==> config.mk <==
export PLATFORM = ihp-sg13g2
export DESIGN_NAME = apb_rr_master
export DESIGN_NICKNAME = d
export VERILOG_FILES = /design/src/rtl/apb_pkg.sv /design/src/rtl/rr_arb2.sv /design/src/rtl/apb_rr_master.sv
export SDC_FILE = /design/constraint.sdc
export NUM_CORES = 1
export LEC_CHECK = 0
export BUFFER_PORTS_ARGS = -buffer_cell sg13g2_buf_2
export CAP_MARGIN = 20
export CORE_ASPECT_RATIO = 1.4
export CORE_UTILIZATION = 49
export DETAILED_ROUTE_END_ITERATION = 10
export GPL_ROUTABILITY_DRIVEN = 0
export PLACE_DENSITY_LB_ADDON = 0.05
export SLEW_MARGIN = 0
export SYNTH_ARGS = -nofsm -noshare
export SYNTH_HDL_FRONTEND = slang
export SYNTH_HIERARCHICAL = 1
export SYNTH_SLANG_ARGS = --single-unit
==> constraint.sdc <==
create_clock -name PCLK -period 1.5 [get_ports PCLK]
set_input_delay 0.375 -clock PCLK [delete_from_list [all_inputs] [get_ports PCLK]]
set_output_delay 0.375 -clock PCLK [all_outputs]
set_load 0.05 [all_outputs]
==> src/rtl/apb_pkg.sv <==
// Shared definitions for the APB round-robin master: FSM encoding and default widths.
package apb_pkg;

  typedef enum logic [1:0] {
    ST_IDLE   = 2'd0,
    ST_SETUP  = 2'd1,
    ST_ACCESS = 2'd2
  } apb_state_t;

  localparam int DEF_DATA_WIDTH = 32;
  localparam int DEF_ADDR_WIDTH = 32;
  localparam int DEF_STRB_WIDTH = DEF_DATA_WIDTH / 8;

  function automatic int strb_width(input int data_width);
    return data_width / 8;
  endfunction

endpackage

==> src/rtl/rr_arb2.sv <==
// Two-way round-robin arbiter: combinational winner, registered last-grant pointer.
module rr_arb2 (
  input  logic       PCLK,
  input  logic       PRESET,
  input  logic [1:0] valid,
  input  logic       gnt_en,
  output logic       winner
);

  logic last_gnt;

  // With both requesting, the one not granted last wins; otherwise the lone requester.
  always_comb begin
    winner = (valid == 2'b11) ? ~last_gnt : valid[1];
  end

  always_ff @(posedge PCLK) begin
    if (PRESET) begin
      last_gnt <= 1'b1;
    end else if (gnt_en) begin
      last_gnt <= winner;
    end
  end

endmodule

==> src/rtl/apb_rr_master.sv <==
// APB master shared by two requesters with round-robin arbitration.
// Optional ACCESS-phase timeout enabled by defining APB_TIMEOUT_EN.
module apb_rr_master
  import apb_pkg::*;
#(
  parameter int DATA_WIDTH     = DEF_DATA_WIDTH,
  parameter int ADDR_WIDTH     = DEF_ADDR_WIDTH,
  parameter int TIMEOUT_CYCLES = 16
) (
  input  logic                                  PCLK,
  input  logic                                  PRESET,
  input  logic [1:0]                            REQ_VALID,
  input  logic [1:0]                            REQ_WRITE,
  input  logic [2*ADDR_WIDTH-1:0]               REQ_ADDR,
  input  logic [2*DATA_WIDTH-1:0]               REQ_WDATA,
  input  logic [2*strb_width(DATA_WIDTH)-1:0]   REQ_STRB,
  output logic [1:0]                            REQ_GNT,
  output logic [1:0]                            RSP_VALID,
  output logic [DATA_WIDTH-1:0]                 RSP_RDATA,
  output logic                                  RSP_ERR,
  output logic                                  PSEL,
  output logic                                  PENABLE,
  output logic                                  PWRITE,
  output logic [ADDR_WIDTH-1:0]                 PADDR,
  output logic [DATA_WIDTH-1:0]                 PWDATA,
  output logic [strb_width(DATA_WIDTH)-1:0]     PSTRB,
  input  logic                                  PREADY,
  input  logic [DATA_WIDTH-1:0]                 PRDATA
);

  localparam int SW = strb_width(DATA_WIDTH);

  if ((DATA_WIDTH % 8) != 0 || TIMEOUT_CYCLES < 1) begin : g_param_check
    $error("apb_rr_master: DATA_WIDTH must be a multiple of 8 and TIMEOUT_CYCLES >= 1");
  end

  apb_state_t state, state_n;

  logic                  psel, psel_n, penable, penable_n, pwrite, pwrite_n;
  logic [ADDR_WIDTH-1:0] paddr, paddr_n;
  logic [DATA_WIDTH-1:0] pwdata, pwdata_n;
  logic [SW-1:0]         pstrb, pstrb_n;
  logic                  owner, owner_n;
  logic [1:0]            gnt, gnt_n, rsp_valid, rsp_valid_n;
  logic [DATA_WIDTH-1:0] rsp_rdata, rsp_rdata_n;
  logic                  gnt_en, win;

`ifdef APB_TIMEOUT_EN
  localparam int TW = $clog2(TIMEOUT_CYCLES + 1);
  logic [TW-1:0] tcnt, tcnt_n;
  logic          rsp_err, rsp_err_n;
`endif

  rr_arb2 u_arb (
    .PCLK   (PCLK),
    .PRESET (PRESET),
    .valid  (REQ_VALID),
    .gnt_en (gnt_en),
    .winner (win)
  );

  always_comb begin
    state_n     = state;
    psel_n      = psel;
    penable_n   = penable;
    pwrite_n    = pwrite;
    paddr_n     = paddr;
    pwdata_n    = pwdata;
    pstrb_n     = pstrb;
    owner_n     = owner;
    gnt_n       = '0;
    rsp_valid_n = '0;
    rsp_rdata_n = rsp_rdata;
    gnt_en      = 1'b0;
`ifdef APB_TIMEOUT_EN
    tcnt_n      = tcnt;
    rsp_err_n   = 1'b0;
`endif
    unique case (state)
      ST_IDLE: begin
        if (|REQ_VALID) begin
          gnt_en     = 1'b1;
          owner_n    = win;
          gnt_n[win] = 1'b1;
          psel_n     = 1'b1;
          penable_n  = 1'b0;
          pwrite_n   = REQ_WRITE[win];
          paddr_n    = REQ_ADDR[win*ADDR_WIDTH +: ADDR_WIDTH];
          // Reads drive zero write data and strobes onto the bus.
          pwdata_n   = REQ_WRITE[win] ? REQ_WDATA[win*DATA_WIDTH +: DATA_WIDTH] : '0;
          pstrb_n    = REQ_WRITE[win] ? REQ_STRB[win*SW +: SW] : '0;
          state_n    = ST_SETUP;
        end
      end
      ST_SETUP: begin
        penable_n = 1'b1;
        state_n   = ST_ACCESS;
`ifdef APB_TIMEOUT_EN
        tcnt_n    = '0;
`endif
      end
      ST_ACCESS: begin
        if (PREADY) begin
          psel_n             = 1'b0;
          penable_n          = 1'b0;
          rsp_valid_n[owner] = 1'b1;
          rsp_rdata_n        = pwrite ? '0 : PRDATA;
          state_n            = ST_IDLE;
        end
`ifdef APB_TIMEOUT_EN
        else if (tcnt == TW'(TIMEOUT_CYCLES - 1)) begin
          psel_n             = 1'b0;
          penable_n          = 1'b0;
          rsp_valid_n[owner] = 1'b1;
          rsp_rdata_n        = '0;
          rsp_err_n          = 1'b1;
          state_n            = ST_IDLE;
        end else begin
          tcnt_n = tcnt + 1'b1;
        end
`endif
      end
      default: state_n = ST_IDLE;
    endcase
  end

  always_ff @(posedge PCLK) begin
    if (PRESET) begin
      state     <= ST_IDLE;
      psel      <= 1'b0;
      penable   <= 1'b0;
      pwrite    <= 1'b0;
      paddr     <= '0;
      pwdata    <= '0;
      pstrb     <= '0;
      owner     <= 1'b0;
      gnt       <= '0;
      rsp_valid <= '0;
      rsp_rdata <= '0;
`ifdef APB_TIMEOUT_EN
      tcnt      <= '0;
      rsp_err   <= 1'b0;
`endif
    end else begin
      state     <= state_n;
      psel      <= psel_n;
      penable   <= penable_n;
      pwrite    <= pwrite_n;
      paddr     <= paddr_n;
      pwdata    <= pwdata_n;
      pstrb     <= pstrb_n;
      owner     <= owner_n;
      gnt       <= gnt_n;
      rsp_valid <= rsp_valid_n;
      rsp_rdata <= rsp_rdata_n;
`ifdef APB_TIMEOUT_EN
      tcnt      <= tcnt_n;
      rsp_err   <= rsp_err_n;
`endif
    end
  end

  assign REQ_GNT   = gnt;
  assign RSP_VALID = rsp_valid;
  assign RSP_RDATA = rsp_rdata;
  assign PSEL      = psel;
  assign PENABLE   = penable;
  assign PWRITE    = pwrite;
  assign PADDR     = paddr;
  assign PWDATA    = pwdata;
  assign PSTRB     = pstrb;
`ifdef APB_TIMEOUT_EN
  assign RSP_ERR   = rsp_err;
`else
  assign RSP_ERR   = 1'b0;
`endif

endmodule

==> flow_summary.yaml <==
outcome:
  status: "finished, violations left"
  violations: "max-fanout violations"
yosys:
  synth_seq_cells: 111
  syn-instance-count: 581
  yosysUniqueCellTypes: 27
  ys_warn_count: 4
  yosysSeqAreaShare_pct: 51.81
  synth_area_per_cell_sq_um: 18.07
  syn_area_sq_mm: 0.01050
sta:
  fin_setup_tns_ns: 0
  setup_violations: 0
  drv_fanout: 1
  worst_pin_slew_ns: 0.2560
  fin_crit_sh_pct: 86.40
  holdWs_ns: 0.2544
  slew_headroom_pct: 89.79
  max_freq_mhz: 771.6
  maxSlewViolCount: 0
  rsz0062_at_grt: "no"
  min_period_ns: 1.296
  fin_skew_ns: 0.005291
  hold_viol: 0
final_layout:
  final_common_cell: "buf_2"
  antenna_cells: 0
  area_growth_pct: 40.97
  drive_gt1_share_pct: 31.61
  finish.utilization_pct: 70.51
  layout_common_cells: "buf_2, dfrbpq_1, tiehi, buf_1"
  fillers: 1054
  final-seq-area_sq_mm: 0.005438
  final_cells: 1028
  nets: 1204
  multi_input_area_sq_mm: 0.004169
critical_path:
  rr_endpoint: "PWDATA[29]"
  rrSetupSlack_ns: 0.20
  start_kind: "flop"
  path_cells: "nand2_2 > and2_1 > mux2_1 > buf_1 > nand4_1 > a21oi_1"
  end_kind: "flop"
  slowest_stage: "mux2_1"
  r2r-start: "u_arb/last_gnt"
  cp_slowest_stage_delay_ns: 0.25
  arrival_ns: 1.46
  worstSetupPathType: "flop to flop"
  critPathLaunch: "u_arb/last_gnt"
  cp_data_required_time_ns: 1.67
  ff2ff_path_depth: 6
  crit_fanout: 8
min_path:
  hold_class: "input port to flop"
  min_path_cells: 3
  holdPathEnd: "RSP_RDATA[20]"
  hold_start: "PRDATA[20]"
job:
  drv_cap: 0
clock_tree:
  cts_tree: "built"
  cts.path.max_buffers: 2
  path_clk_slew_ns: 0.03
  clkLatencyLatePin_ns: 0.29
  cts_resized: 0
  htreeDepth: 4
  root_buffer: "buf_8"
  cts_setup_buffers: 0
  cts.sink_count: 111
  hold_buffers: 0
  cts_buffers: 17
routing:
  ant_nets: 0
  drtIter0Drc: 354
  vias: 5599
  route.detailed.drc: 0
  routed_wl_microns: 27920
  first_pass_iters: 5
  wl_per_cell_microns: 27.16
  routed_via_density: 5.446
floorplanning:
  initial_utilization_pct: 50.02
  die_height_microns: 208.2
  row_count: 45
  core-area_sq_mm: 0.02098
  ioPinCount: 283
  die_w_microns: 158.7
  n_tap_cell: 0
  die-area_sq_mm: 0.03304
global_route:
  grt_pass1_wl_microns: 41440
  antenna_found_initial: 0
  grt_pass1_vias: 5789
  grt_max_degree: 17
  groute.usage.overall_pct: 11.09
  grt_overflow: 0
pwr:
  vdd_ir_drop_max_mv: 10.41
  leakage_nw: 477.2
  totalPowerFinal_mw: 8.150
  power.density_mw_per_mm2: 550.8
placement:
  numPortBuffers: 281
  dp_cells: 1010
  dp.final_hpwl_microns: 23360
==> cells by family (layout without fill, tap and decap cells) <==
kind of cell / count (synthesis) / in the layout / synth area share, %
simple gates: 155 / 155 / 15.25
compound gates: 144 / 144 / 12.55
flops: 111 / 111 / 51.81
buf+inv: 99 / 437 / 8.263
mux: 69 / 69 / 11.93
other cells: 3 / 112 / 0.2074
==> state kept, by name, summed over array words and instances, names as in the netlist <==
name,cells
PWRITE,1
PSEL,1
PSTRB,4
RSP_RDATA,32
state,2
PENABLE,1
REQ_GNT,2
RSP_VALID,2
PWDATA,32
owner,1
PADDR,32
u_arb/last_gnt,1
==> layer usage <==
metal / up-vias / wire [microns] / GRT usage (%)
Metal1: 2950 / - / -
Metal2: 2529 / 15460 / 29.80
Metal5: - / 41 / 0
Metal4: 7 / 600 / 0
Metal3: 113 / 11830 / 16.40
==> final cells by class <==
| type | count | share of cell area, % |
|---|---|---|
| Clock inverter | 1 | 0.03679 |
| Sequential cell | 111 | 36.75 |
| Inverter | 34 | 1.263 |
| Clock buffer | 17 | 5.064 |
| Timing Repair Buffer | 385 | 23.21 |
| Tie cell | 112 | 5.494 |
| Multi-Input combinational cell | 368 | 28.18 |
==> Yosys cell counts (all sizes together) <==
master  count  area, sq um
nor3       67        615.1
nand4      36        391.9
nand3       3        27.22
mux2       69         1252
dfrbpq    111         5438
a221oi      1        14.52
a21oi      72        658.6
nand3b     34        431.8
buf        65        680.4
nor2        3        21.77
or3         1        12.70
or2         2        18.14
tiehi       2        14.52
and2        2        18.14
tielo       1        7.258
o21ai      71        644.1
nor2b       2        18.14
inv        34        186.9
nand2       2        18.14
nand2b      3        27.22
==> metrics by stage <==
stage                     setup WS (ns)  area (sq um)
after floorplan                  0.3000         11290
after global routing             0.1383         14800
after detailed placement       0.008425         14040
final                            0.2041         14800
after global placement          0.08746         14040
after CTS                        0.2322         14800
==> critical path, delay by kind of cell, from the launching register on <==
| family | cells | cell delay [ns] |
|---|---|---|
| and+or+nand+nor | 3 | 0.38 |
| muxes | 1 | 0.25 |
| buffers and inverters | 1 | 0.22 |
| DFF | 1 | 0.20 |
| AOI/OAI and AO/OA | 1 | 0.11 |
==> worst max path at each step <==
stage	endpoint	slack, ns	depth (start not counted)
CTS	PWDATA[29]	0.23	6
floorplan	PWDATA[2]	0.30	8
global placement	PWDATA[14]	0.09	8
detailed placement	PWDATA[29]	0.008	7
finish	PWDATA[29]	0.20	6
global route	PWDATA[29]	0.14	6
==> power by group <==
part           switching, mW  internal (mW)
registers             0.0752           4.26
logic                  0.841          0.543
clock network          0.829           1.60
total                   1.74           6.40
Power figures use the tool's default switching activity.
